This run uses the ASAP7 PDK with modified .lib files. The gates' delay, capacitance and power values were changed, so the results differ from those of the original ASAP7. The other PDK files (.lef, .gds, wire RC) are unchanged.

## src/rtl/insn_fetch_queue.sv

```systemverilog
// Instruction fetch queue: circular buffer between fetch and decode.
// Ports: clk, reset; flush; push_* (fetch side); pop_* (decode side); occupancy, almost_full.
`ifndef M_WIDTH
`define M_WIDTH 32
`endif
`ifndef LG_PHT_SZ
`define LG_PHT_SZ 16
`endif

module insn_fetch_queue #(
  parameter int LG_DEPTH  = 3,
  parameter int AF_THRESH = 6
) (
  input  logic                  clk,
  input  logic                  reset,
  input  logic                  flush,
  input  logic                  push_valid,
  output logic                  push_ready,
  input  logic [31:0]           push_insn,
  input  logic [`M_WIDTH-1:0]   push_pc,
  input  logic                  push_pred,
  input  logic [`LG_PHT_SZ-1:0] push_pht_idx,
  input  logic [`M_WIDTH-1:0]   push_pred_target,
  output logic                  pop_valid,
  input  logic                  pop_ready,
  output logic [31:0]           pop_insn,
  output logic [`M_WIDTH-1:0]   pop_pc,
  output logic                  pop_pred,
  output logic [`LG_PHT_SZ-1:0] pop_pht_idx,
  output logic [`M_WIDTH-1:0]   pop_pred_target,
  output logic [LG_DEPTH:0]     occupancy,
  output logic                  almost_full
);

  localparam int DEPTH = 1 << LG_DEPTH;
  localparam logic [LG_DEPTH:0] AF = AF_THRESH[LG_DEPTH:0];
  localparam logic [LG_DEPTH:0] ONE = {{LG_DEPTH{1'b0}}, 1'b1};

  typedef struct packed {
    logic [31:0]           insn;
    logic [`M_WIDTH-1:0]   pc;
    logic                  pred;
    logic [`LG_PHT_SZ-1:0] pht_idx;
    logic [`M_WIDTH-1:0]   target;
  } entry_t;

  entry_t mem_q [DEPTH];

  logic [LG_DEPTH-1:0] head_q, head_d;
  logic [LG_DEPTH-1:0] tail_q, tail_d;
  logic                hwrap_q, hwrap_d;
  logic                twrap_q, twrap_d;
  logic [LG_DEPTH:0]   occ_q, occ_d;

  logic full, empty, do_push, do_pop;

  assign full  = (head_q == tail_q) && (hwrap_q != twrap_q);
  assign empty = (head_q == tail_q) && (hwrap_q == twrap_q);

  assign push_ready = !full;
  assign pop_valid  = !empty;

  assign do_push = push_valid && !full;
  assign do_pop  = pop_ready && !empty;

  always_comb begin
    head_d  = head_q;
    tail_d  = tail_q;
    hwrap_d = hwrap_q;
    twrap_d = twrap_q;
    occ_d   = occ_q;
    if (flush) begin
      // Redirect: everything in flight is stale, drop this cycle's traffic too.
      head_d  = '0;
      tail_d  = '0;
      hwrap_d = 1'b0;
      twrap_d = 1'b0;
      occ_d   = '0;
    end else begin
      if (do_push) begin
        tail_d = tail_q + 1'b1;
        if (&tail_q) twrap_d = !twrap_q;
      end
      if (do_pop) begin
        head_d = head_q + 1'b1;
        if (&head_q) hwrap_d = !hwrap_q;
      end
      unique case ({do_push, do_pop})
        2'b10:   occ_d = occ_q + ONE;
        2'b01:   occ_d = occ_q - ONE;
        default: occ_d = occ_q;
      endcase
    end
  end

  always_ff @(posedge clk) begin
    if (reset) begin
      head_q  <= '0;
      tail_q  <= '0;
      hwrap_q <= 1'b0;
      twrap_q <= 1'b0;
      occ_q   <= '0;
    end else begin
      head_q  <= head_d;
      tail_q  <= tail_d;
      hwrap_q <= hwrap_d;
      twrap_q <= twrap_d;
      occ_q   <= occ_d;
    end
  end

  // Storage is intentionally not reset; only the pointers define validity.
  always_ff @(posedge clk) begin
    if (do_push && !flush && !reset) begin
      mem_q[tail_q] <= '{insn:    push_insn,
                         pc:      push_pc,
                         pred:    push_pred,
                         pht_idx: push_pht_idx,
                         target:  push_pred_target};
    end
  end

  assign pop_insn        = mem_q[head_q].insn;
  assign pop_pc          = mem_q[head_q].pc;
  assign pop_pred        = mem_q[head_q].pred;
  assign pop_pht_idx     = mem_q[head_q].pht_idx;
  assign pop_pred_target = mem_q[head_q].target;

  assign occupancy   = occ_q;
  assign almost_full = (occ_q >= AF);

endmodule

```

## config.mk

```make
export PLATFORM = asap7
export DESIGN_NAME = insn_fetch_queue
export DESIGN_NICKNAME = d
export VERILOG_FILES = /design/src/rtl/insn_fetch_queue.sv
export SDC_FILE = /design/constraint.sdc
export NUM_CORES = 1
export LEC_CHECK = 0
export ABC_AREA = 1
export BC_NLDM_LIB_FILES = /design/modified/asap7sc7p5t_AO_RVT_FF_nldm_211120.lib /design/modified/asap7sc7p5t_INVBUF_RVT_FF_nldm_220122.lib /design/modified/asap7sc7p5t_OA_RVT_FF_nldm_211120.lib /design/modified/asap7sc7p5t_SIMPLE_RVT_FF_nldm_211120.lib /design/modified/asap7sc7p5t_SEQ_RVT_FF_nldm_220123.lib
export BUFFER_PORTS_ARGS = -buffer_cell BUFx3_ASAP7_75t_R
export CAP_MARGIN = 20
export CELL_PAD_IN_SITES_DETAIL_PLACEMENT = 1
export CELL_PAD_IN_SITES_GLOBAL_PLACEMENT = 1
export CORE_MARGIN = 0.5
export CORE_UTILIZATION = 50
export CORNER = BC
export CTS_BUF_LIST = BUFx2_ASAP7_75t_R BUFx4_ASAP7_75t_R BUFx8_ASAP7_75t_R
export CTS_CLUSTER_DIAMETER = 5
export CTS_CLUSTER_SIZE = 20
export DETAILED_ROUTE_END_ITERATION = 7
export PLACE_DENSITY = 0.83
export SETUP_SLACK_MARGIN = 5.0
export SLEW_MARGIN = 5
export SYNTH_ARGS = -nofsm -noshare
export SYNTH_HDL_FRONTEND = slang
export SYNTH_SLANG_ARGS = --single-unit
```

## constraint.sdc

```tcl
# times in ps, capacitances in fF
create_clock -name clk -period 348 [get_ports clk]
set_clock_uncertainty 15 [all_clocks]
set_input_delay 34.8 -clock clk [delete_from_list [all_inputs] [get_ports clk]]
set_output_delay 34.8 -clock clk [all_outputs]
set_load 10 [all_outputs]
```

## asap7_excerpts/config.mk

```make
# Some lines of asap7/config.mk
# The design's config.mk overrides what is set with ?=.
export DONT_USE_CELLS          = *x1p*_ASAP7* *xp*_ASAP7*
export DONT_USE_CELLS          += SDF* ICG*
export IO_PLACER_H             ?= M4
export IO_PLACER_V             ?= M5
export PLACE_DENSITY ?= 0.60
export MIN_ROUTING_LAYER       ?= M2
export MIN_CLK_ROUTING_LAYER   ?= M4
export MAX_ROUTING_LAYER       ?= M7
```

## asap7_excerpts/tech.lef

```lef
# Some lines of asap7/lef/asap7_tech_1x_201209.lef
LAYER M2
  TYPE ROUTING ;
  DIRECTION HORIZONTAL ;
  WIDTH 0.018 ;
  PITCH 0.045 0.036 ;
END M2
LAYER M3
  TYPE ROUTING ;
  DIRECTION VERTICAL ;
  PITCH 0.036 ;
  WIDTH 0.018 ;
END M3
LAYER M4
  TYPE ROUTING ;
  DIRECTION HORIZONTAL ;
  PITCH 0.048 ;
  WIDTH 0.024 ;
END M4
LAYER M5
  TYPE ROUTING ;
  DIRECTION VERTICAL ;
  PITCH 0.048 ;
  WIDTH 0.024 ;
END M5
LAYER M6
  TYPE ROUTING ;
  DIRECTION HORIZONTAL ;
  PITCH 0.064 ;
  WIDTH 0.032 ;
END M6
LAYER M7
  TYPE ROUTING ;
  DIRECTION VERTICAL ;
  PITCH 0.064 ;
  WIDTH 0.032 ;
  TYPE ROUTING ;
  DIRECTION VERTICAL ;
END M7
# Some lines of asap7/lef/asap7sc7p5t_28_R_1x_220121a.lef
SITE asap7sc7p5t
  CLASS CORE ;
  SIZE 0.054 BY 0.270 ;
END asap7sc7p5t
```

## asap7_excerpts/setRC.tcl

```tcl
# Some lines of asap7/setRC.tcl
# kohm/um and fF/um, for estimates until the routed wires are extracted.
set_layer_rc -layer M2 -resistance 4.62311E-02 -capacitance 1.84542E-01
set_layer_rc -layer M3 -resistance 3.63251E-02 -capacitance 1.53955E-01
set_layer_rc -layer M4 -resistance 2.03083E-02 -capacitance 1.89434E-01
set_layer_rc -layer M5 -resistance 1.93005E-02 -capacitance 1.71593E-01
set_layer_rc -layer M6 -resistance 1.18619E-02 -capacitance 1.76146E-01
set_layer_rc -layer M7 -resistance 1.25311E-02 -capacitance 1.47030E-01
set_wire_rc -signal -resistance 3.23151E-02 -capacitance 1.73323E-01
set_wire_rc -clock -resistance 5.13971E-02 -capacitance 1.44549E-01
```

## asap7_excerpts/modified/cells.lib

```liberty
/* Modified .lib (not the original ASAP7 values) */
/* An excerpt, not the whole library; the values are the modified ones that the flow read. It holds,
   for a selection of cell families, the type with the most total area after synthesis (run 1). Some
   cells of the worst setup path after synthesis (run 1) are included. Delay tables are given for
   some arcs of that path, cut to the rows and columns near its slews and loads. Where several
   tables fit an arc's edges, the slowest sets its delay; tables that set no delay on this path are
   left out. The other tables are samples, cut to their first index points. Units and nominal
   conditions, the same in each file, are given once. Other cells, attributes and tables are
   omitted. */
/* /design/modified/asap7sc7p5t_AO_RVT_FF_nldm_211120.lib (modified) */
library (asap7sc7p5t_AO_RVT_FF_nldm_211120) {
  delay_model : table_lookup;
  capacitive_load_unit (1,ff);
  leakage_power_unit : "1pW";
  time_unit : "1ps";
  voltage_unit : "1V";
  nom_voltage : 0.77;
  lu_table_template (delay_template_7x7_x1) {
    variable_1 : input_net_transition;
    variable_2 : total_output_net_capacitance;
  }
  power_lut_template (power_template_7x7_x1) {
    variable_1 : input_transition_time;
    variable_2 : total_output_net_capacitance;
  }
  cell (AO21x1_ASAP7_75t_R) {
    area : 0.08748;
    pin (Y) {
      direction : output;
      function : "(A1 * A2) + (B)";
      timing () {
        related_pin : "B";
        timing_sense : positive_unate;
        timing_type : combinational;
        when : "(!A1 * A2)";
        cell_fall (delay_template_7x7_x1) {
          index_1 ("5, 10, 20");
          index_2 ("5.76, 11.52, 23.04");
          values ( \
            "21.7459, 32.1973, 52.9631", \
            "22.6163, 33.0731, 53.8404", \
            "24.2827, 34.7308, 55.5008" \
          );
        }
      }
    }
    pin (A1) {
      direction : input;
      capacitance : 0.558007;
    }
    pin (A2) {
      direction : input;
      capacitance : 0.570756;
    }
    pin (B) {
      direction : input;
      capacitance : 0.571017;
    }
  }
  cell (AOI21x1_ASAP7_75t_R) {
    area : 0.11664;
    leakage_power () {
      value : 126.844;
    }
    pin (Y) {
      direction : output;
      function : "(!A1 * !B) + (!A2 * !B)";
      internal_power () {
        related_pin : "B";
        when : "(!A1 * !A2)";
        rise_power (power_template_7x7_x1) {
          index_1 ("5, 10");
          index_2 ("0.36, 0.72, 1.44");
          values ( \
            "0.418992, 0.425161, 0.431572", \
            "0.411941, 0.415363, 0.4214" \
          );
        }
      }
    }
    pin (A1) {
      direction : input;
      capacitance : 1.11581;
    }
    pin (A2) {
      direction : input;
      capacitance : 0.980793;
    }
    pin (B) {
      direction : input;
      capacitance : 1.11746;
    }
  }
}
/* /design/modified/asap7sc7p5t_INVBUF_RVT_FF_nldm_220122.lib (modified) */
library (asap7sc7p5t_INVBUF_RVT_FF_nldm_211120) {
  lu_table_template (delay_template_7x7_x1) {
    variable_1 : input_net_transition;
    variable_2 : total_output_net_capacitance;
  }
  cell (BUFx2_ASAP7_75t_R) {
    area : 0.0729;
    leakage_power () {
      value : 173.957;
    }
    pin (Y) {
      direction : output;
      function : "A";
      timing () {
        related_pin : "A";
        timing_sense : positive_unate;
        timing_type : combinational;
        cell_fall (delay_template_7x7_x1) {
          index_1 ("10, 20, 40");
          index_2 ("5.76, 11.52");
          values ( \
            "23.9757, 31.8872", \
            "27.5519, 35.4152", \
            "33.2668, 41.2335" \
          );
        }
      }
    }
    pin (A) {
      direction : input;
      capacitance : 0.68091;
    }
  }
  cell (INVx1_ASAP7_75t_R) {
    area : 0.04374;
    leakage_power () {
      value : 64.9062;
    }
    pin (Y) {
      direction : output;
      function : "!A";
      timing () {
        related_pin : "A";
        timing_sense : negative_unate;
        timing_type : combinational;
        cell_rise (delay_template_7x7_x1) {
          index_1 ("5, 10, 20");
          index_2 ("0.72, 1.44");
          values ( \
            "4.11845, 5.68443", \
            "5.29046, 7.01793", \
            "6.94907, 9.24368" \
          );
        }
      }
    }
    pin (A) {
      direction : input;
      capacitance : 0.765762;
    }
  }
}
/* /design/modified/asap7sc7p5t_OA_RVT_FF_nldm_211120.lib (modified) */
library (asap7sc7p5t_OA_RVT_FF_nldm_211120) {
  lu_table_template (delay_template_7x7_x1) {
    variable_1 : input_net_transition;
    variable_2 : total_output_net_capacitance;
  }
  cell (OA21x2_ASAP7_75t_R) {
    area : 0.10206;
    leakage_power () {
      value : 196.532;
    }
    pin (Y) {
      direction : output;
      function : "(A1 * B) + (A2 * B)";
      timing () {
        related_pin : "A1";
        timing_sense : positive_unate;
        timing_type : combinational;
        cell_fall (delay_template_7x7_x1) {
          index_1 ("5, 10");
          index_2 ("1.44, 2.88");
          values ( \
            "21.236, 24.343", \
            "22.5695, 25.6701" \
          );
        }
      }
      timing () {
        related_pin : "A2";
        timing_sense : positive_unate;
        timing_type : combinational;
        cell_fall (delay_template_7x7_x1) {
          index_1 ("20, 40");
          index_2 ("1.44, 2.88, 5.76");
          values ( \
            "26.6098, 29.667, 34.8051", \
            "32.4729, 35.6575, 40.92" \
          );
        }
      }
    }
    pin (A1) {
      direction : input;
      capacitance : 0.766763;
    }
    pin (A2) {
      direction : input;
      capacitance : 0.804128;
    }
    pin (B) {
      direction : input;
      capacitance : 0.789038;
    }
  }
}
/* /design/modified/asap7sc7p5t_SIMPLE_RVT_FF_nldm_211120.lib (modified) */
library (asap7sc7p5t_SIMPLE_RVT_FF_nldm_250407) {
  lu_table_template (delay_template_7x7) {
    variable_1 : input_net_transition;
    variable_2 : total_output_net_capacitance;
  }
  power_lut_template (power_template_7x7) {
    variable_1 : input_transition_time;
    variable_2 : total_output_net_capacitance;
  }
  cell (AND3x1_ASAP7_75t_R) {
    area : 0.08748;
    cell_leakage_power : 79.3132;
    leakage_power () {
      value : 79.3132;
    }
    pin (Y) {
      direction : output;
      function : "(A * B * C)";
      timing () {
        related_pin : "A";
        timing_sense : positive_unate;
        timing_type : combinational;
        cell_rise (delay_template_7x7) {
          index_1 ("5, 10, 20");
          index_2 ("0.72, 1.44");
          values ( \
            "12.8275, 14.9123", \
            "13.8502, 15.9234", \
            "15.8773, 17.9614" \
          );
        }
      }
    }
    pin (A) {
      direction : input;
      capacitance : 0.594523;
    }
    pin (B) {
      direction : input;
      capacitance : 0.557327;
    }
    pin (C) {
      direction : input;
      capacitance : 0.587329;
    }
  }
  cell (FAx1_ASAP7_75t_R) {
    area : 0.20412;
    cell_leakage_power : 193.422;
    leakage_power () {
      value : 193.422;
    }
    pin (CON) {
      direction : output;
      function : "(!A * !B) + (!A * !CI) + (!B * !CI)";
      timing () {
        related_pin : "A";
        timing_sense : negative_unate;
        timing_type : combinational;
        cell_rise (delay_template_7x7) {
          index_1 ("5, 10");
          index_2 ("0.72, 1.44, 2.88");
          values ( \
            "14.4675, 18.3608, 26.0618", \
            "15.8624, 19.7688, 27.4927" \
          );
        }
      }
    }
    pin (SN) {
      direction : output;
      function : "(A * B * !CI) + (A * !B * CI) + (!A * B * CI) + (!A * !B * !CI)";
    }
    pin (A) {
      direction : input;
      capacitance : 1.73679;
    }
    pin (B) {
      direction : input;
      capacitance : 1.90568;
    }
    pin (CI) {
      direction : input;
      capacitance : 1.4036;
    }
  }
  cell (NOR2x1_ASAP7_75t_R) {
    area : 0.08748;
    cell_leakage_power : 43.5793;
    leakage_power () {
      value : 43.5793;
    }
    pin (Y) {
      direction : output;
      function : "(!A * !B)";
      timing () {
        related_pin : "A";
        timing_sense : negative_unate;
        timing_type : combinational;
        cell_rise (delay_template_7x7) {
          index_1 ("5, 10, 20");
          index_2 ("0.72, 1.44");
          values ( \
            "6.0407, 7.72253", \
            "7.12574, 8.86125", \
            "8.52362, 10.5928" \
          );
        }
      }
      internal_power () {
        related_pin : "B";
        rise_power (power_template_7x7) {
          index_1 ("5, 10, 20");
          index_2 ("0.72, 1.44, 2.88");
          values ( \
            "0.617744, 0.63202, 0.643502", \
            "0.601871, 0.61371, 0.629312", \
            "0.599066, 0.605073, 0.615024" \
          );
        }
      }
    }
    pin (A) {
      direction : input;
      capacitance : 1.3618;
    }
    pin (B) {
      direction : input;
      capacitance : 1.38024;
    }
  }
  cell (XOR2x1_ASAP7_75t_R) {
    area : 0.17496;
    cell_leakage_power : 208.765;
    leakage_power () {
      value : 208.765;
    }
    pin (Y) {
      direction : output;
      function : "(A * !B) + (!A * B)";
      timing () {
        related_pin : "A";
        timing_sense : non_unate;
        timing_type : combinational;
        cell_rise (delay_template_7x7) {
          index_1 ("5, 10, 20");
          index_2 ("0.72, 1.44, 2.88");
          values ( \
            "9.67868, 12.0278, 16.5735", \
            "11.0268, 13.3866, 17.9672", \
            "13.1108, 15.8383, 20.7313" \
          );
        }
      }
    }
    pin (A) {
      direction : input;
      capacitance : 1.70045;
    }
    pin (B) {
      direction : input;
      capacitance : 1.69692;
    }
  }
}
/* /design/modified/asap7sc7p5t_SEQ_RVT_FF_nldm_220123.lib (modified) */
library (asap7sc7p5t_SEQ_RVT_FF_nldm_220123) {
  lu_table_template (delay_template_7x7) {
    variable_1 : input_net_transition;
    variable_2 : total_output_net_capacitance;
  }
  power_lut_template (passive_power_template_7x1) {
    variable_1 : input_transition_time;
  }
  cell (DFFHQNx1_ASAP7_75t_R) {
    area : 0.2916;
    leakage_power () {
      value : 180.838;
    }
    pin (QN) {
      direction : output;
      function : "IQN";
      timing () {
        related_pin : "CLK";
        timing_sense : non_unate;
        timing_type : rising_edge;
        cell_fall (delay_template_7x7) {
          index_1 ("5, 10");
          index_2 ("1.44, 2.88");
          values ( \
            "42.5889, 49.4629", \
            "44.4073, 51.283" \
          );
        }
      }
    }
    pin (CLK) {
      direction : input;
      capacitance : 0.563771;
      internal_power () {
        when : "(!D * !QN)";
        fall_power (passive_power_template_7x1) {
          index_1 ("5, 10");
          values ( \
            "0.927021, 0.919538" \
          );
        }
      }
    }
    pin (D) {
      direction : input;
      capacitance : 0.671058;
    }
    ff (IQN,IQNN) {
      clocked_on : "CLK";
      next_state : "!D";
    }
  }
}
```

# results with the modified .lib
The excerpt's cells in the synthesized netlist (run 1)

Cells by type:

| library cell                  | count | total area (µm²) |
|---|---|---|
| DFFHQNx1                      | 919   | 267.980 |
| AOI21x1                       | 1,140 | 132.970 |
| NOR2x1                        | 691   | 60.449 |
| AO21x1                        | 686   | 60.011 |
| OA21x2                        | 570   | 58.174 |
| INVx1                         | 712   | 31.143 |
| BUFx2                         | 304   | 22.162 |
| AND3x1                        | 18    | 1.575 |
| FAx1                          | 1     | 0.204 |
| XOR2x1                        | 1     | 0.175 |
| types not in the excerpt (12) | 127   | 15.907 |
| all cells                     | 5,169 | 650.749 |

Worst setup path after synthesis (run 1), arc by arc

No wires, ideal clock.

Kind: reg2out
Launch clock arrival: 0.0 ps

Arc by arc:

| library cell | arc       | edges        | input transition (ps) | fanout | load (fF) | cell delay (ps) |
|---|---|---|---|---|---|---|
| DFFHQNx1     | CLK -> QN | rise -> fall | 0.0                   | 4      | 2.72      | 46.9 |
| BUFx2        | A -> Y    | fall -> fall | 28.5                  | 10     | 6.81      | 31.4 |
| BUFx2        | A -> Y    | fall -> fall | 23.1                  | 10     | 6.81      | 29.9 |
| BUFx2        | A -> Y    | fall -> fall | 22.9                  | 10     | 8.39      | 32.0 |
| OA21x2       | A2 -> Y   | fall -> fall | 27.2                  | 1      | 0.77      | 27.3 |
| OA21x2       | A1 -> Y   | fall -> fall | 8.7                   | 1      | 0.57      | 20.3 |
| AO21x1       | B -> Y    | fall -> fall | 7.5                   | 1      | 10.00     | 29.9 |

Data arrival time: 217.6 ps
Required time: 298.2 ps
Slack: 80.6 ps

# results with the modified .lib
==> results.yml, run 1 <==
final_layout:
  drive_above_1_share_pct: 33.5
  final_cell_mix: "AOI21x1 (1140), DFFHQNx1 (916), BUFx2 (795)"
  fin_util_pct: 59.9
  synthToLayoutAreaGrowth_pct: 19.1
  multiInputGateArea_um2: 317
  fill_cells: 9238
  regArea_um2: 268
  nNetsFinal: 6248
  layout_commonest_cell: "AOI21x1"
  n_antenna_cell: 0
grt:
  grt_pass1_vias: 48654
  track_usage_pct: 15.3
  grt_pass1_wl_mm: 26.9
  grt_max_degree: 100
  grt_overflow: 0
timing:
  grt_setup_unrepaired: "true"
  worst-slew-pin-transition_ps: 332
  period_share_pct: 120
  fmax_ghz: 2.39
  maxSlewHeadroom_pct: -3.85
  period_needed_ps: 418
  worst_slack_ps: -70.0
  setup_viol: 113
  finalHoldViolCount: 0
  finalSetupTns_ps: -5937
  whs_ps: 12.4
  slew_viol_final: 14
synthesis:
  synth-xor-area-share_pct: 0.0762
  syn_inst: 5169
  synth_warnings: 1
  ys_types: 22
  syn-cell-area_um2: 651
  ys_ff_latch: 919
  yosys.area_share.simple_pct: 9.66
  synthAdderAreaFrac_pct: 0.0314
  synth_nets: 5288
  avgSynthCellArea_um2: 0.126
  synth_compound_area_share_pct: 38.8
  seq_area_frac_synth_pct: 41.2
  synth_comb_area_leader: "compound AO/OA/AOI/OAI gates"
detailed_routing:
  wl_m2_mm: 6.35
  drt_iter0_drc: 923
  routed_via_density: 7.70
  first_pass_iters: 4
  antenna_left: 0
  vias: 50648
  drc: 0
  wl_m3_mm: 9.57
  dr_wl_m4_mm: 1.80
  wire_per_inst_um: 2.75
  wl_mm: 18.1
die:
  dieArea_um2: 1370
  fp.dieW_um: 37.1
  fp.dieH_um: 37.1
  ios: 238
  num_rows: 133
  core_um2: 1290
  initial_core_util_pct: 50.3
place:
  place_congestion: 0.550
  io_buffers: 237
  dpl.hpwl_mm: 9.46
min_path:
  worst_hold_path_type: "input port to register"
critical_path:
  crit_slowest_cell: "DFFHQNx3"
  worstPathCellList: "BUFx12f -> BUFx12f -> OA21x2 -> OA21x2 -> AO21x1 -> BUFx3"
  slowest_delay_ps: 70
  cp-end-kind: "primary output"
  required_ps: 298
  path_buf_inv: 3
  critPathKind: "register to primary output"
  critical_path.max_fanout: 60
  critPathArrivalTime_ps: 368
  crit_family: "compound AO/OA/AOI/OAI gates"
  start_kind: "register"
clock_network:
  cts_made_buffers: 136
  clk_latency_ps: 97
  cts.path.max_buffers: 3
  tritoncts: "done"
  htree_levels: 4
  clk_pin_slew_ps: 13
  cts_sinks: 919
  cts-root-buf: "BUFx8"
power:
  pwr_density_cell_nw_per_um2: 17200
  total_power_mw: 13.4
  vdd_drop_max_mv: 5.70
  p_leak_nw: 818
run:
  maxCapViolCount: 0
status:
  violations: "max-slew violations, negative setup slack"
  outcome: "finished, violations left"
[worst reg2reg max path, delay by kind of cell, from the launching register on]
kind	cells	stage delay (ps)
buf+inv	4	104
simple gates	3	82
flops	1	73
compound gates	3	59
[layer usage]
| metal | GRT usage (%) | share of wire, % | up-vias |
|---|---|---|---|
| M7 | 0 | 0 | - |
| M6 | 0 | 0 | 0 |
| M5 | 2.59 | 2.0 | 0 |
| M4 | 3.16 | 9.9 | 418 |
| M3 | 34.0 | 53 | 2968 |
| M2 | 33.9 | 35 | 28422 |
| M1 | - | - | 18840 |
[registers in the layout (all words and copies together), names as in the netlist, named ones only]
| register | flops |
|---|---|
| tail_q | 3 |
| occupancy | 4 |
| mem_q | 904 |
| twrap_q | 1 |
| head_q | 3 |
| hwrap_q | 1 |
[Yosys cell counts, drive strengths merged]
master | instances | area share, %
AND2 | 6 | 0.081
AND3 | 18 | 0.24
AND4 | 3 | 0.047
AO21 | 686 | 9.2
AO31 | 2 | 0.072
AOI21 | 1140 | 20
AOI211 | 1 | 0.027
AOI22 | 2 | 0.045
AOI221 | 1 | 0.031
BUF | 414 | 5.5
DFFHQN | 919 | 41
FA | 1 | 0.031
INV | 712 | 4.8
NOR2 | 691 | 9.3
OA21 | 570 | 8.9
XNOR2 | 1 | 0.025
XOR2 | 2 | 0.052
[cells by family after synthesis]
group,after synthesis
flops,919
buf+inv,1126
xor+xnor,3
fa+ha+maj,1
simple gates,718
compound gates,2402
[what timing repair did]
action	CTS	global route
gates resized for setup	90	116
gates cloned	3	14
hold endpoints to repair	919	0
pin swaps	50	68
setup buffers	2	18
hold buffers	786	0
endpoints found under the setup margin	113	120
[through the flow]
stage	instance area, um2	std cells	worst slack [ps]
final	775	6574	-70.0
after global routing	775	6574	-72.5
after CTS	766	6542	-56.3
after detailed placement	669	5501	32.3
after global placement	669	5501	36.2
after floorplan	651	5169	80.6
[power by group]
part	internal (mW)	leakage (nW)	switching, mW
clock network	2.79	60.7	1.95
logic	1.39	599	1.25
registers	5.73	158	0.240
[layout make-up]
cell class | instances | share of cell area [%]
inverter | 712 | 4.03
timing repair buffer | 1236 | 14.6
sequential | 919 | 34.6
multi-input combinational | 3124 | 40.9
clock buffer | 177 | 3.88
tap | 333 | 1.25
clock inverter | 73 | 0.811
[worst paths after layout]
path	cells past startpoint	slack, ps	from	to
setup / recovery	6	-70	register	pop_pred_target[9]
hold / removal	7	12	push_pc[13]	mem_q[0][62]
setup reg to reg	10	6	tail_q[2]	mem_q[0][52]
hold reg to reg	3	28	mem_q[1][30]	mem_q[1][30]
(Power assumes the default switching activity.)
==> inputs of run 2 (changes only) <==
--- a/config.mk
+++ b/config.mk
@@ -14,7 +14,7 @@
 export CORE_MARGIN = 0.5
 export CORE_UTILIZATION = 50
 export CORNER = BC
-export CTS_BUF_LIST = BUFx2_ASAP7_75t_R BUFx4_ASAP7_75t_R BUFx8_ASAP7_75t_R
+export CTS_BUF_LIST = BUFx4_ASAP7_75t_R
 export CTS_CLUSTER_DIAMETER = 5
 export CTS_CLUSTER_SIZE = 20
 export DETAILED_ROUTE_END_ITERATION = 7
# results with the modified .lib
==> run 2 against run 1 <==
Net effect: the run ends with negative setup slack unresolved; cell count rose by 4.1%; die area did not move; total power fell by 9.0%; non-clock buffer count rose by 269; wire length rose by 18%; final area rose by 3.3%; sequential cell count did not move; count of clock-buffer cells in the layout fell by 24; fmax fell by 3.2%; critical path depth rose by 3.
==> results.yml, run 2 (synthesis gave the netlist of run 1 again) <==
grt:
  grt_use_m3_pct: 34.7
  top_usage_layer: "M3"
  grt_pass1_vias: 49355
  grt_max_degree: 100
  grt_overflow: 0
  grt.m2_usage_pct: 34.5
  use_m4_pct: 3.23
  track_usage_pct: 15.6
  grt_pass1_wl_mm: 27.5
die:
  ios: 238
  fp.dieW_um: 37.1
  initial_core_util_pct: 50.3
  core_um2: 1290
  num_rows: 133
  dieArea_um2: 1370
  fp.dieH_um: 37.1
place:
  place_congestion: 0.550
  io_buffers: 237
  placed_cells_incl_taps: 5501
  dpl.hpwl_mm: 9.46
  pre_cts_ws_ps: 32.3
final_layout:
  largest_reg_flops: 904
  n_antenna_cell: 0
  nNetsFinal: 6518
  layout_commonest_cell: "AOI21x1"
  synthToLayoutAreaGrowth_pct: 23.1
  fill_cells: 9377
  top_register: "mem_q"
  multiInputGateArea_um2: 317
  fin_cells: 6844
  drive_above_1_share_pct: 36.5
  final_cell_mix: "AOI21x1 (1140), BUFx2 (947), DFFHQNx1 (914)"
  regArea_um2: 268
detailed_routing:
  antenna_left: 0
  drt_iter0_drc: 927
  vias: 54115
  wl_mm: 21.4
  wire_per_inst_um: 3.13
  routed_via_density: 7.91
  first_pass_iters: 4
  drc: 0
clock_network:
  clk_latency_ps: 117
  cts.path.max_buffers: 3
  cts-root-buf: "BUFx4"
  tritoncts: "done"
  clk_pin_slew_ps: 22
  cts_sinks: 919
  cts_made_buffers: 136
  htree_levels: 4
timing:
  finalHoldViolCount: 0
  worst-slew-pin-transition_ps: 254
  setup_viol: 113
  slew_viol_final: 0
  finalSetupTns_ps: -7937
  period_share_pct: 124
  fmax_ghz: 2.32
  maxSlewHeadroom_pct: 20.6
  grt_setup_unrepaired: "true"
  worst_slack_ps: -83.9
  period_needed_ps: 432
status:
  violations: "negative setup slack"
  outcome: "finished, violations left"
power:
  pwr-share-clk_pct: 27.1
  power_frac_seq_pct: 48.9
  intPower_mw: 8.66
  pwr_density_cell_nw_per_um2: 15200
  netSwitchingFraction_pct: 28.7
  power_frac_comb_pct: 24.0
  power.switching_mw: 3.48
  p_leak_nw: 912
  vdd_drop_max_mv: 4.99
critical_path:
  critPathArrivalTime_ps: 382
  cp-end-kind: "primary output"
  critical_path.max_fanout: 8
  critPathKind: "register to primary output"
  start_kind: "register"
  r2r-start: "hwrap_q"
  required_ps: 298
min_path:
  worst_hold_path_type: "input port to register"
  min_from: "push_pc[7]"
run:
  maxCapViolCount: 0
[run 2: routing by layer]
metal  routed length (um)  vias up
M4                   2410      703
M2                   6930    30062
M5                    781        2
M6                      0        2
M7                      0        -
M1                      -    19380
M3                  11300     3966
[run 2: stage by stage]
| step | cell area (um2) | power [mW] | hold WS, ps | util (%) |
|---|---|---|---|---|
| 2_1_floorplan | 651 | 7.95 | 19.0 | - |
| 3_3_place_gp | 669 | 8.36 | 27.6 | 51.7 |
| 3_5_place_dp | 669 | 8.38 | 28.0 | 51.7 |
| 4_1_cts | 765 | 11.8 | 0.108 | 59.1 |
| 5_1_grt | 801 | 12.3 | 2.68 | 61.9 |
| 6_report | 801 | 12.1 | 15.9 | 61.9 |
[run 2: repair_timing]
action,in CTS,in global routing
hold buffers,945,2
setup buffers,2,60
pin swaps,65,122
resized for setup,102,441
cloned,2,83
endpoints found under the setup margin,113,153
hold endpoints to repair,919,4
[run 2: path summary, 6_finish.rpt]
check | to | slack, ps | cells after the start
worst min-delay path | mem_q[2][56] | 16 | 8
worst max register to register | mem_q[0][91] | 3 | 10
worst min register to register | mem_q[1][9] | 28 | 3
worst max-delay path | pop_pred_target[31] | -84 | 9
[run 2: power groups by stage]
stage	clock, mW	sequential (mW)	combinational, mW
2_1_floorplan	0	6.11	1.84
3_3_place_gp	0	6.12	2.24
3_5_place_dp	0	6.13	2.26
4_1_cts	3.23	5.92	2.61
5_1_grt	3.41	5.95	2.97
6_report	3.29	5.94	2.91
[run 2: worst max-delay path, stage by stage (launching register included)]
cell and delay (ps):
DFFHQNx3 68, BUFx12f 25, BUFx12f 19, BUFx12f 17, BUFx16f 30, AOI21x1 9, OA21x2 23, OA21x2 22
AO21x2 12, BUFx6f 19
[run 2: final cells by class]
type / count / area share [%]
sequential: 919 / 33.5
clock inverter: 97 / 0.941
timing repair buffer: 1505 / 18.9
inverter: 712 / 3.91
timing repair inverter: 1 / 0.0109
clock buffer: 153 / 1.95
multi-input combinational: 3124 / 39.6
tap: 333 / 1.21
==> inputs of run 3 (changes only) <==
--- a/config.mk
+++ b/config.mk
@@ -5,7 +5,7 @@
 export SDC_FILE = /design/constraint.sdc
 export NUM_CORES = 1
 export LEC_CHECK = 0
-export ABC_AREA = 1
+export ABC_AREA = 0
 export BC_NLDM_LIB_FILES = /design/modified/asap7sc7p5t_AO_RVT_FF_nldm_211120.lib /design/modified/asap7sc7p5t_INVBUF_RVT_FF_nldm_220122.lib /design/modified/asap7sc7p5t_OA_RVT_FF_nldm_211120.lib /design/modified/asap7sc7p5t_SIMPLE_RVT_FF_nldm_211120.lib /design/modified/asap7sc7p5t_SEQ_RVT_FF_nldm_220123.lib
 export BUFFER_PORTS_ARGS = -buffer_cell BUFx3_ASAP7_75t_R
 export CAP_MARGIN = 20
==> constraint.sdc (replaced) <==
# times in ps, capacitances in fF
create_clock -name clk -period 400 [get_ports clk]
set_clock_uncertainty 15 [all_clocks]
set_input_delay 40 -clock clk [delete_from_list [all_inputs] [get_ports clk]]
set_output_delay 40 -clock clk [all_outputs]
set_load 10 [all_outputs]
# results with the modified .lib
==> run 3 against run 2 <==
Net effect: the flow still finishes with violations (negative setup slack); synthesized cell count decreased by 7.4%; register-to-register slack improved by 2 ps; cell count decreased by 6.8%; non-clock buffer count decreased by 98; combinational power decreased by 16%; via count decreased by 9.8%; sequential share of layout area increased by 2.2 points; global-route usage about the same; clock power decreased by 14%; total power decreased by 13%; sequential power decreased by 10%; critical path depth decreased by 3; critical endpoint is now pop_insn[3]; largest power group unchanged.
==> results.yml, run 3 <==
status:
  violations: "negative setup slack"
  outcome: "finished, violations left"
final_layout:
  synthToLayoutAreaGrowth_pct: 22.1
  nNetsFinal: 6070
  top_register: "mem_q"
  regArea_um2: 268
  fin_cells: 6382
  fin_util_pct: 61.6
  layout_commonest_cell: "BUFx2"
  n_antenna_cell: 0
  drive_above_1_share_pct: 44.8
  final_cell_mix: "BUFx2 (921), DFFHQNx1 (915), NAND2x1 (905)"
  fill_cells: 8842
  largest_reg_flops: 904
  multiInputGateArea_um2: 301
timing:
  grt_setup_unrepaired: "true"
  finalHoldViolCount: 0
  setup_viol: 113
  whs_ps: 12.7
  worst-slew-pin-transition_ps: 222
  slew_viol_final: 0
  worst_slack_ps: -61.7
  period_needed_ps: 462
  maxSlewHeadroom_pct: 30.6
  period_share_pct: 115
  fmax_ghz: 2.17
clock_network:
  tritoncts: "done"
  cts_sinks: 919
  clk_latency_ps: 115
  cts.path.max_buffers: 3
  clk_pin_slew_ps: 21
  htree_levels: 4
  cts-root-buf: "BUFx4"
  cts_made_buffers: 135
detailed_routing:
  first_pass_iters: 5
  drc: 0
  wl_mm: 17.8
  routed_via_density: 7.65
  drt_iter0_drc: 905
  antenna_left: 0
  vias: 48818
  wire_per_inst_um: 2.79
min_path:
  hold_path_depth: 7
  hold_end: "mem_q[6][50]"
  worst_hold_path_type: "input port to register"
  min_from: "push_pc[1]"
critical_path:
  required_ps: 345
  critPathArrivalTime_ps: 407
  cp-end-kind: "primary output"
  start_kind: "register"
  worstPathCellList: "BUFx10 -> BUFx24 -> OA211x2 -> OR3x1 -> OA21x2 -> BUFx4f"
  r2r-start: "tail_q[0]"
  critPathKind: "register to primary output"
  critical_path.max_fanout: 45
  slowest_delay_ps: 65
  crit_slowest_cell: "DFFHQNx3"
  r2r_end: "mem_q[3][45]"
  ff2ff_setup_slack_ps: 5
  reg2regPathDepth: 7
die:
  dieArea_um2: 1300
  initial_core_util_pct: 50.4
  core_um2: 1220
  fp.dieH_um: 36.1
  ios: 238
  num_rows: 129
  fp.dieW_um: 36.1
synthesis:
  syn-cell-area_um2: 615
  yosys.area.top_type_share_pct: 43.6
  ys_types: 34
  ys_async_sr_fraction_pct: 0
  syn_inst: 4786
  synthMostInstantiatedCell: "DFFHQNx1"
  synth.area.top_cells: "DFFHQNx1 (44%), NAND2x1 (13%), OA21x2 (9.4%), OA211x2 (6.5%), AO21x1 (6.5%)"
  synth_ff_type: "DFFHQNx1"
  ys_ff_latch: 919
  synth_warnings: 1
  synth_nets: 4905
  avgSynthCellArea_um2: 0.128
  seq_area_frac_synth_pct: 43.6
  yosysTopAreaCell: "DFFHQNx1"
  netlist_top_cells_count: "DFFHQNx1 (919), NAND2x1 (908), OA21x2 (565)"
place:
  placed_cells_incl_taps: 5132
  dpl.hpwl_mm: 8.42
  place_congestion: 0.547
  io_buffers: 237
power:
  pwr_density_cell_nw_per_um2: 14100
  total_power_mw: 10.6
  p_leak_nw: 853
  vdd_drop_max_mv: 4.13
grt:
  grt_use_m3_pct: 34.7
  top_usage_layer: "M3"
  grt_pass1_wl_mm: 26.0
  track_usage_pct: 15.6
  grt_pass1_vias: 47085
  grt_overflow: 0
  use_m4_pct: 3.30
  grt_max_degree: 89
  grt.m2_usage_pct: 34.0
run:
  maxCapViolCount: 0
[run 3: logic make-up after synthesis]
family	Yosys count	synth area share (%)
buffers and inverters	739	7.54
adders and majority gates	1	0.0332
AOI/OAI and AO/OA	1599	26.8
xor gates and xnor gates	12	0.315
DFF	919	43.6
and+or+nand+nor	1516	21.7
[run 3: what timing repair did]
action,CTS,global route
cloned,20,15
endpoints found under the hold margin,919,0
resized for setup,239,133
endpoints found under the setup margin,113,114
hold buffers,921,0
pin swaps,16,49
setup buffers,17,34
[run 3: area by class of cell]
type	instances	share of cell area (%)
Multi-Input combinational cell	3128	40.1
Sequential cell	919	35.7
Timing Repair Buffer	1407	17.5
Inverter	358	2.15
Clock buffer	146	1.99
Tap cell	323	1.25
Clock inverter	99	1.18
Timing Repair inverter	2	0.0350
[run 3: worst max path at each step]
stage	from	endpoint	slack, ps	cells after the start
detailed placement	tail_q[2]	mem_q[3][42]	31	7
floorplan	tail_q[1]	occupancy[2]	67	10
CTS	register	pop_pred_target[10]	-45	7
global route	register	pop_pred_target[25]	-71	6
global placement	tail_q[2]	mem_q[3][49]	35	7
finish	register	pop_insn[3]	-62	6
[run 3: report_power, final]
| part | total [mW] | internal [mW] | switching, mW |
|---|---|---|---|
| Combinational | 2.44 | 1.42 | 1.01 |
| Clock | 2.82 | 1.18 | 1.64 |
| Sequential | 5.32 | 4.99 | 0.323 |
| Total | 10.6 | 7.60 | 2.97 |
[run 3: metrics by stage]
| step | TNS [ps] | cell area [um2] | setup WS, ps |
|---|---|---|---|
| 6_report | -4717 | 751 | -61.7 |
| 3_5_place_dp | 0 | 636 | 31.0 |
| 2_1_floorplan | 0 | 615 | 67.1 |
| 3_3_place_gp | 0 | 636 | 34.5 |
| 4_1_cts | -4417 | 741 | -45.4 |
| 5_1_grt | -6590 | 751 | -71.2 |
[run 3: critical path, delay by kind of cell, from the launching register on]
kind	cells	cell delay, ps
flops	1	65
simple gates	1	29
buf+inv	3	88
compound gates	2	71
[run 3: layer usage]
metal	up-vias	wire, um	part of all wire [%]
M2	27294	6110	34
M6	0	0	0
M3	2871	9390	53
M7	-	0	0
M1	18167	-	-
M5	0	536	3.0
M4	486	1760	9.9
